File: config.mk
export PLATFORM = ihp-sg13g2
export DESIGN_NAME = ps2_key_source_flat
export DESIGN_NICKNAME = d
export VERILOG_FILES = /design/src/rtl/ps2_pkg.sv /design/src/rtl/ps2_key_source_if.sv /design/src/rtl/ps2_rx_frame.sv /design/src/rtl/ps2_key_source.sv /design/src/flat_wrapper.sv
export SDC_FILE = /design/constraint.sdc
export NUM_CORES = 1
export LEC_CHECK = 0
export ABC_AREA = 1
export BUFFER_PORTS_ARGS = -buffer_cell sg13g2_buf_2
export CORE_MARGIN = 20
export CORE_UTILIZATION = 45
export DETAILED_ROUTE_END_ITERATION = 6
export SYNTH_ARGS = -nofsm -noshare
export SYNTH_HDL_FRONTEND = slang
export SYNTH_SLANG_ARGS = --single-unit
File: constraint.sdc
create_clock -name clk -period 5.05 [get_ports clk]
set_input_delay 1.01 -clock clk [delete_from_list [all_inputs] [get_ports clk]]
set_output_delay 1.01 -clock clk [all_outputs]
set_load 0.01 [all_outputs]
File: src/rtl/ps2_pkg.sv
// Shared definitions for the PS/2 keyboard key source: scancode prefixes,
// the key-status encoding on the state output and the decoder FSM states.
package ps2_pkg;

   // Scancode prefix bytes (set 2).
   localparam logic [7:0] SC_BREAK = 8'hF0;
   localparam logic [7:0] SC_EXT   = 8'hE0;

   // A PS/2 frame: start, 8 data bits, odd parity, stop.
   localparam int FRAME_BITS = 11;

   // Key status as presented on the state output.
   typedef enum logic [1:0] {
      KEY_NONE  = 2'b00,
      KEY_ASCII = 2'b01,
      KEY_OTHER = 2'b10
   } key_state_e;

   // Scancode decoder states.
   typedef enum logic [1:0] {
      IDLE    = 2'b00,
      BRK     = 2'b01,
      EXT     = 2'b10,
      EXT_BRK = 2'b11
   } dec_state_e;

endpackage : ps2_pkg

File: src/rtl/ps2_key_source_if.sv
// Bundle between the keyboard side (raw PS/2 lines) and the consumer of key
// status. pop_hold, fifo_level and dec_fsm expose the scancode queue so a
// host can stall decoding and observe the queue and decoder.
interface ps2_key_source_if;
   import ps2_pkg::*;

   logic       ps2_clk;
   logic       ps2_data;
   logic [1:0] state;
   logic [7:0] kbd_ascii;
   logic       overflow;
   logic       frame_err;
   logic       pop_hold;    // 1: decoder leaves queued bytes in the FIFO
   logic [7:0] fifo_level;  // bytes currently queued
   dec_state_e dec_fsm;     // current decoder state

   // Drives the keyboard lines and the hold control, receives status.
   modport master (
      output ps2_clk, ps2_data, pop_hold,
      input  state, kbd_ascii, overflow, frame_err, fifo_level, dec_fsm
   );

   // The key source itself.
   modport slave (
      input  ps2_clk, ps2_data, pop_hold,
      output state, kbd_ascii, overflow, frame_err, fifo_level, dec_fsm
   );

endinterface : ps2_key_source_if

File: src/rtl/ps2_rx_frame.sv
// PS/2 frame receiver: synchronizes the raw keyboard lines, shifts in one
// bit per ps2_clk falling edge and emits each good byte with a one-cycle
// valid pulse. Bad frames raise a one-cycle frame_err instead. A frame that
// stalls for TIMEOUT_CYC cycles is silently abandoned.
module ps2_rx_frame
   import ps2_pkg::*;
#(
   parameter int TIMEOUT_CYC = 50000
) (
   input  logic       clk,
   input  logic       clrn,
   input  logic       ps2_clk,
   input  logic       ps2_data,
   output logic [7:0] rx_byte,
   output logic       rx_valid,
   output logic       frame_err
);

   localparam int TW = (TIMEOUT_CYC > 1) ? $clog2(TIMEOUT_CYC) : 1;

   logic [2:0]    clk_sync;
   logic [2:0]    data_sync;
   logic          fall;
   logic          data_bit;
   logic [3:0]    bit_cnt;
   logic [10:0]   shift_q;
   logic [10:0]   frame_next;
   logic [TW-1:0] to_cnt;
   logic          last_bit;
   logic          frame_ok;

   // Three-flop synchronizers; idle PS/2 lines are high, so reset to 1.
   // NOTE: sequential state uses non-blocking assignments so every flop
   // samples pre-edge values regardless of statement order.
   always_ff @(posedge clk or negedge clrn) begin
      if (!clrn) begin
         clk_sync  <= 3'b111;
         data_sync <= 3'b111;
      end else begin
         clk_sync  <= {clk_sync[1:0], ps2_clk};
         data_sync <= {data_sync[1:0], ps2_data};
      end
   end

   // Falling edge seen on the two oldest clock flops; the oldest data flop
   // holds the bit that was stable just before that edge.
   assign fall     = clk_sync[2] & ~clk_sync[1];
   assign data_bit = data_sync[2];

   // Bits arrive LSB first, so each new bit enters at the top.
   assign frame_next = {data_bit, shift_q[10:1]};
   assign last_bit   = (bit_cnt == 4'(FRAME_BITS - 1));
   assign frame_ok   = ~frame_next[0] & frame_next[10] & (^frame_next[9:1]);

   // Bit counter, shift register, inactivity timeout and result pulses.
   always_ff @(posedge clk or negedge clrn) begin
      if (!clrn) begin
         bit_cnt   <= '0;
         shift_q   <= '0;
         to_cnt    <= '0;
         rx_byte   <= '0;
         rx_valid  <= 1'b0;
         frame_err <= 1'b0;
      end else begin
         rx_valid  <= 1'b0;
         frame_err <= 1'b0;
         if (fall) begin
            to_cnt  <= '0;
            shift_q <= frame_next;
            if (last_bit) begin
               bit_cnt <= '0;
               rx_byte <= frame_next[8:1];
               if (frame_ok) rx_valid  <= 1'b1;
               else          frame_err <= 1'b1;
            end else begin
               bit_cnt <= bit_cnt + 4'd1;
            end
         end else if (bit_cnt != '0) begin
            // Mid-frame with no edge: give up quietly once the budget expires.
            if (to_cnt == TW'(TIMEOUT_CYC - 1)) begin
               bit_cnt <= '0;
               to_cnt  <= '0;
            end else begin
               to_cnt <= to_cnt + TW'(1);
            end
         end
      end
   end

endmodule : ps2_rx_frame

File: src/rtl/ps2_key_source.sv
// PS/2 keyboard key source: frame receiver, scancode FIFO, make/break
// decoder and scancode-to-ASCII table. Reports the most recent printable key
// and whether a key is currently held.
module ps2_key_source
   import ps2_pkg::*;
#(
   parameter int FIFO_DEPTH  = 8,      // power of two, at least 2
   parameter int TIMEOUT_CYC = 50000
) (
   input logic              clk,
   input logic              clrn,
   ps2_key_source_if.slave  kbd
);

   localparam int AW = $clog2(FIFO_DEPTH);

   // Set-2 make code to lowercase ASCII; unmapped keys give 0.
   function automatic logic [7:0] scan_to_ascii(input logic [7:0] sc);
      logic [7:0] a;
      case (sc)
         8'h1C: a = 8'h61; 8'h32: a = 8'h62; 8'h21: a = 8'h63; 8'h23: a = 8'h64;
         8'h24: a = 8'h65; 8'h2B: a = 8'h66; 8'h34: a = 8'h67; 8'h33: a = 8'h68;
         8'h43: a = 8'h69; 8'h3B: a = 8'h6A; 8'h42: a = 8'h6B; 8'h4B: a = 8'h6C;
         8'h3A: a = 8'h6D; 8'h31: a = 8'h6E; 8'h44: a = 8'h6F; 8'h4D: a = 8'h70;
         8'h15: a = 8'h71; 8'h2D: a = 8'h72; 8'h1B: a = 8'h73; 8'h2C: a = 8'h74;
         8'h3C: a = 8'h75; 8'h2A: a = 8'h76; 8'h1D: a = 8'h77; 8'h22: a = 8'h78;
         8'h35: a = 8'h79; 8'h1A: a = 8'h7A;
         8'h45: a = 8'h30; 8'h16: a = 8'h31; 8'h1E: a = 8'h32; 8'h26: a = 8'h33;
         8'h25: a = 8'h34; 8'h2E: a = 8'h35; 8'h36: a = 8'h36; 8'h3D: a = 8'h37;
         8'h3E: a = 8'h38; 8'h46: a = 8'h39;
         8'h29: a = 8'h20;
         8'h5A: a = 8'h0D;
         default: a = 8'h00;
      endcase
      return a;
   endfunction

   logic [7:0] rx_byte;
   logic       rx_valid;
   logic       rx_err;

   ps2_rx_frame #(
      .TIMEOUT_CYC (TIMEOUT_CYC)
   ) u_rx (
      .clk       (clk),
      .clrn      (clrn),
      .ps2_clk   (kbd.ps2_clk),
      .ps2_data  (kbd.ps2_data),
      .rx_byte   (rx_byte),
      .rx_valid  (rx_valid),
      .frame_err (rx_err)
   );

   // ---------------------------------------------------------------- FIFO
   logic [7:0] mem [FIFO_DEPTH];
   logic [AW:0] wr_ptr;
   logic [AW:0] rd_ptr;
   logic [AW:0] level;
   logic        empty;
   logic        full;
   logic        do_pop;
   logic        do_push;
   logic        overflow_q;
   logic [7:0]  pop_byte;

   // Extra pointer MSB tells a wrapped (full) queue from an empty one.
   assign empty    = (wr_ptr == rd_ptr);
   assign full     = (wr_ptr[AW] != rd_ptr[AW]) &&
                     (wr_ptr[AW-1:0] == rd_ptr[AW-1:0]);
   assign do_pop   = ~empty & ~kbd.pop_hold;
   // A pop in the same cycle frees the slot, so a full queue still accepts.
   assign do_push  = rx_valid & (~full | do_pop);
   assign level    = wr_ptr - rd_ptr;
   assign pop_byte = mem[rd_ptr[AW-1:0]];

   // Storage array.
   // NOTE: the data array has no reset; the pointers alone define which
   // entries are valid, and leaving it unreset lets it map onto RAM.
   always_ff @(posedge clk) begin
      if (do_push) mem[wr_ptr[AW-1:0]] <= rx_byte;
   end

   // Pointers and the sticky overflow flag.
   always_ff @(posedge clk or negedge clrn) begin
      if (!clrn) begin
         wr_ptr     <= '0;
         rd_ptr     <= '0;
         overflow_q <= 1'b0;
      end else begin
         if (do_push) wr_ptr <= wr_ptr + 1'b1;
         if (do_pop)  rd_ptr <= rd_ptr + 1'b1;
         if (rx_valid && full && !do_pop) overflow_q <= 1'b1;
      end
   end

   // ------------------------------------------------------------- decoder
   dec_state_e fsm_q, fsm_d;
   key_state_e key_q, key_d;
   logic [7:0] ascii_q, ascii_d;
   logic [7:0] held_q, held_d;
   logic [7:0] pop_ascii;

   // Decoder registers: FSM state, key status, last ASCII and held code.
   always_ff @(posedge clk or negedge clrn) begin
      if (!clrn) begin
         fsm_q   <= IDLE;
         key_q   <= KEY_NONE;
         ascii_q <= 8'h00;
         held_q  <= 8'h00;
      end else begin
         fsm_q   <= fsm_d;
         key_q   <= key_d;
         ascii_q <= ascii_d;
         held_q  <= held_d;
      end
   end

   // Next-state logic: consumes one queued byte per cycle.
   // NOTE: every output of this block is given a default first, so no path
   // leaves a value unassigned and no latch is inferred.
   always_comb begin
      fsm_d     = fsm_q;
      key_d     = key_q;
      ascii_d   = ascii_q;
      held_d    = held_q;
      pop_ascii = scan_to_ascii(pop_byte);
      if (do_pop) begin
         case (fsm_q)
            IDLE: begin
               if (pop_byte == SC_BREAK) begin
                  fsm_d = BRK;
               end else if (pop_byte == SC_EXT) begin
                  fsm_d = EXT;
               end else if (pop_byte != held_q) begin
                  // New make code; a repeat of the held key is ignored.
                  held_d = pop_byte;
                  if (pop_ascii != 8'h00) begin
                     ascii_d = pop_ascii;
                     key_d   = KEY_ASCII;
                  end else begin
                     key_d   = KEY_OTHER;
                  end
               end
            end
            BRK: begin
               // Only the release of the currently held key clears status.
               if (pop_byte == held_q) begin
                  key_d  = KEY_NONE;
                  held_d = 8'h00;
               end
               fsm_d = IDLE;
            end
            EXT: begin
               fsm_d = (pop_byte == SC_BREAK) ? EXT_BRK : IDLE;
            end
            EXT_BRK: begin
               fsm_d = IDLE;
            end
            default: fsm_d = IDLE;
         endcase
      end
   end

   assign kbd.state      = key_q;
   assign kbd.kbd_ascii  = ascii_q;
   assign kbd.overflow   = overflow_q;
   assign kbd.frame_err  = rx_err;
   assign kbd.fifo_level = 8'(level);
   assign kbd.dec_fsm    = fsm_q;

endmodule : ps2_key_source

File: src/flat_wrapper.sv
// flat-port wrapper written by rule: the top's interface ports become plain ports
module ps2_key_source_flat import ps2_pkg::*;
#(
   parameter int FIFO_DEPTH  = 8,                                 
   parameter int TIMEOUT_CYC = 50000
)
  (clk, clrn, kbd_ps2_clk, kbd_ps2_data, kbd_pop_hold, kbd_state, kbd_kbd_ascii, kbd_overflow, kbd_frame_err, kbd_fifo_level, kbd_dec_fsm);
  ps2_key_source_if kbd_i ();
  input logic clk;
  input logic clrn;
  input wire logic [$bits(kbd_i.ps2_clk)-1:0] kbd_ps2_clk;
  input wire logic [$bits(kbd_i.ps2_data)-1:0] kbd_ps2_data;
  input wire logic [$bits(kbd_i.pop_hold)-1:0] kbd_pop_hold;
  output wire logic [$bits(kbd_i.state)-1:0] kbd_state;
  output wire logic [$bits(kbd_i.kbd_ascii)-1:0] kbd_kbd_ascii;
  output wire logic [$bits(kbd_i.overflow)-1:0] kbd_overflow;
  output wire logic [$bits(kbd_i.frame_err)-1:0] kbd_frame_err;
  output wire logic [$bits(kbd_i.fifo_level)-1:0] kbd_fifo_level;
  output wire logic [$bits(kbd_i.dec_fsm)-1:0] kbd_dec_fsm;
  assign kbd_i.ps2_clk = kbd_ps2_clk;
  assign kbd_i.ps2_data = kbd_ps2_data;
  assign kbd_i.pop_hold = kbd_pop_hold;
  assign kbd_state = kbd_i.state;
  assign kbd_kbd_ascii = kbd_i.kbd_ascii;
  assign kbd_overflow = kbd_i.overflow;
  assign kbd_frame_err = kbd_i.frame_err;
  assign kbd_fifo_level = kbd_i.fifo_level;
  assign kbd_dec_fsm = kbd_i.dec_fsm;
  ps2_key_source #(.FIFO_DEPTH(FIFO_DEPTH), .TIMEOUT_CYC(TIMEOUT_CYC)) u_core (.clk(clk), .clrn(clrn), .kbd(kbd_i));
endmodule
==> flow_summary.json <==
{
  "drv_slew": 0,
  "cp.arrival_ns": 1.60,
  "tapCellCount": 0,
  "coreArea_um2": 29470,
  "rr_worst_depth": 16,
  "metal2Wirelength_um": 12260,
  "cp_common_cell": "xnor2_1",
  "p_leak_nw": 945.7,
  "gp_congestion": 0.4689,
  "drive_gt1_share_pct": 11.46,
  "grt_pass1_vias": 6267,
  "die_w_um": 213.6,
  "avgSynthCellArea_um2": 14.73,
  "finClkSkew_ns": 0.005242,
  "layout_commonest_cell": "nand2_1",
  "fin_nets": 1079,
  "endpoint_kind": "output port",
  "dr.pass1.iters": 4,
  "cts_tree": "built",
  "metal3_usage_pct": 11.79,
  "netlist.area_leader.share_pct": 49.87,
  "required_ns": 4.04,
  "start_util_pct": 45.99,
  "first_iter_violations": 227,
  "insertion_delay_ns": 0.37,
  "drv_fanout": 1,
  "grt_use_total_pct": 7.070,
  "synth.distinct_cells": 32,
  "hold_depth": 0,
  "post-cts-setup-buffers": 0,
  "drc": 0,
  "fin_tns_setup_ns": 0,
  "clock_path_buffers": 3,
  "htreeDepth": 5,
  "layout_setup_ws_ns": 2.440,
  "syn_inst": 920,
  "wl_metal3_um": 10510,
  "grt-ovfl-total": 0,
  "clockRootBuffer": "buf_8",
  "synthToLayoutAreaGrowth_pct": 15.41,
  "syn_area_um2": 13560,
  "ios": 27,
  "critPathLaunchType": "register",
  "metal4_usage_pct": 0.1567,
  "yosys_warnings": 1,
  "path_max_fanout": 8,
  "holdCritPathClass": "register to register",
  "register_area_um2": 6760,
  "yosysTopAreaCell": "dfrbpq_1",
  "synth_comb_area_leader": "simple AND/OR/NAND/NOR gates",
  "row_count": 45,
  "dieHeight_um": 213.6,
  "clock-sinks": 138,
  "startpoint": "u_core.rd_ptr[1]$_DFFE_PN0P_",
  "irDropWorstVdd_uv": 6561,
  "hp-start": "u_core.u_rx.data_sync[1]$_DFF_PN1_",
  "synth-simple-area-share_pct": 29.92,
  "detail_route.wl_per_cell_um": 21.53,
  "wl_metal4_um": 536,
  "grt_first_pass_wirelength_um": 38010,
  "num_antenna_cells": 0,
  "dp.cells": 1023,
  "slew_headroom_pct": 86.87,
  "synthMuxAreaShare_pct": 0,
  "crit_slowest_cell": "dfrbpq_1",
  "port_buffers": 21,
  "ant_nets": 0,
  "drt_wl_total_um": 23300,
  "worstMarginPinSlew_ns": 0.3292,
  "ys_ff_latch": 138,
  "top_usage_layer": "Metal2",
  "dp_slack_ns": 2.599,
  "netlist_top_cells_area": "dfrbpq_1 (50%), nand2_1 (12%), o21ai_1 (6.7%)",
  "die_area_um2": 45610,
  "grt_antenna_before_repair": 0,
  "grt_start_max_net_pins": 17,
  "fin_crit_ns": 2.610,
  "viasPerCell": 5.706,
  "violations": "max-fanout violations",
  "hold_viol_final": 0,
  "clkTransAtPathRegs_ns": 0.02,
  "r2r_start": "u_core.rd_ptr[0]$_DFFE_PN0P_",
  "fin_cells": 1082,
  "ctsResizeCount": 0,
  "gr-usage-metal2_pct": 16.89,
  "max_cap_viol_count": 0,
  "hold_buffers": 0,
  "rsz0062_at_grt": "false",
  "layout_common_cells": "nand2_1 (219), dfrbpq_1 (138), o21ai_1 (100)",
  "cts_buffers": 49,
  "fmaxAchievable_ghz": 0.3831,
  "multi_input_area_um2": 5768,
  "holdWs_ns": 0.1958,
  "critPathMaxStageDelay_ns": 0.28,
  "final.fill_count": 1683,
  "path_cells": "buf_1 -> xnor2_1 -> nand2_1 -> o21ai_1 -> a21oi_1 -> xnor2_1 -> buf_2",
  "setup_violations": 0,
  "yosysSeqAreaShare_pct": 49.87,
  "synth_compound_area_share_pct": 9.744,
  "finalCritPeriodShare_pct": 51.69,
  "p_per_area_nw_per_um2": 274.9,
  "status": "complete, but fails checks",
  "hpwlAfterDp_um": 17580,
  "num_vias": 6174,
  "yosys.area_share.xor_xnor_pct": 2.891,
  "crit_type": "register to output port"
}
==> metal layers <==
| metal | vias to the layer above | part of all wire, % |
|---|---|---|
| Metal1 | 3313 | - |
| Metal3 | 68 | 45 |
| Metal2 | 2793 | 53 |
| Metal4 | 0 | 2.3 |
| Metal5 | - | 0 |
==> state kept, by name (all words and copies together) (netlist names), 3 cells and up <==
name                   count
u_core.held_q              8
u_core.mem                64
u_core.u_rx.clk_sync       3
u_core.u_rx.data_sync      3
u_core.u_rx.shift_q       10
u_core.u_rx.to_cnt        16
u_core.kbd.kbd_ascii       7
u_core.u_rx.bit_cnt        4
u_core.rd_ptr              4
u_core.wr_ptr              4
u_core.u_rx.rx_byte        8
==> worst max-delay path, delay by kind of cell, from the launching register on <==
kind,cells,cell delay [ns]
buffers and inverters,2,0.37
xor gates and xnor gates,2,0.29
DFF,1,0.28
AOI/OAI and AO/OA,2,0.20
and+or+nand+nor,1,0.10
==> Yosys cell counts <==
master,n
inv_2,3
nor2_1,71
nand3b_1,2
nand4_1,5
nor3_2,2
xor2_1,8
buf_2,12
nor2b_1,26
tielo,1
and3_1,2
nor2b_2,2
xnor2_1,19
buf_16,2
nor4_1,5
nand2_2,30
nor2_2,15
tiehi,1
buf_8,7
inv_8,2
nand2_1,219
dfrbpq_1,138
and2_1,2
a221oi_1,4
buf_1,13
a22oi_1,1
o21ai_1,100
nand2b_1,26
a21oi_1,38
inv_1,75
nor3_1,25
nand3_1,58
buf_4,6
==> through the flow <==
step	area, µm²	util (%)	power [mW]
finish	15640	53.07	4.300
CTS	15640	53.07	4.315
detailed placement	14090	47.79	2.965
global route	15640	53.07	4.543
floorplan	14040	-	2.742
global placement	14090	47.79	2.959
==> layout make-up <==
| class | instances | share of cell area, % |
|---|---|---|
| inverter | 80 | 2.981 |
| tie | 69 | 3.201 |
| clock buffer | 49 | 9.615 |
| sequential | 138 | 43.21 |
| multi-input combinational | 660 | 36.87 |
| timing repair buffer | 76 | 3.769 |
| clock inverter | 10 | 0.3479 |
==> path summary, 6_finish.rpt <==
check,to,slack [ns]
setup / recovery,kbd_fifo_level[3],2.44
hold / removal,u_core.u_rx.data_sync[2]$_DFF_PN1_,0.20
setup reg to reg,u_core.held_q[4]$_DFFE_PN0P_,2.59
hold reg to reg,u_core.u_rx.data_sync[2]$_DFF_PN1_,0.20
max in group asynchronous,u_core.u_rx.to_cnt[5]$_DFFE_PN0P_,3.37
min in group asynchronous,u_core.rd_ptr[1]$_DFFE_PN0P_,0.89
==> power breakdown <==
group / internal, mW / switching [mW]
Sequential: 1.69 / 0.0711
Combinational: 0.411 / 0.790
Clock: 0.943 / 0.398
==> kinds of logic after synthesis <==
| logic type | after synthesis |
|---|---|
| simple gates | 490 |
| flops | 138 |
| other cells | 2 |
| buf+inv | 120 |
| xor+xnor | 27 |
| compound gates | 143 |
(Power assumes the default switching activity.)
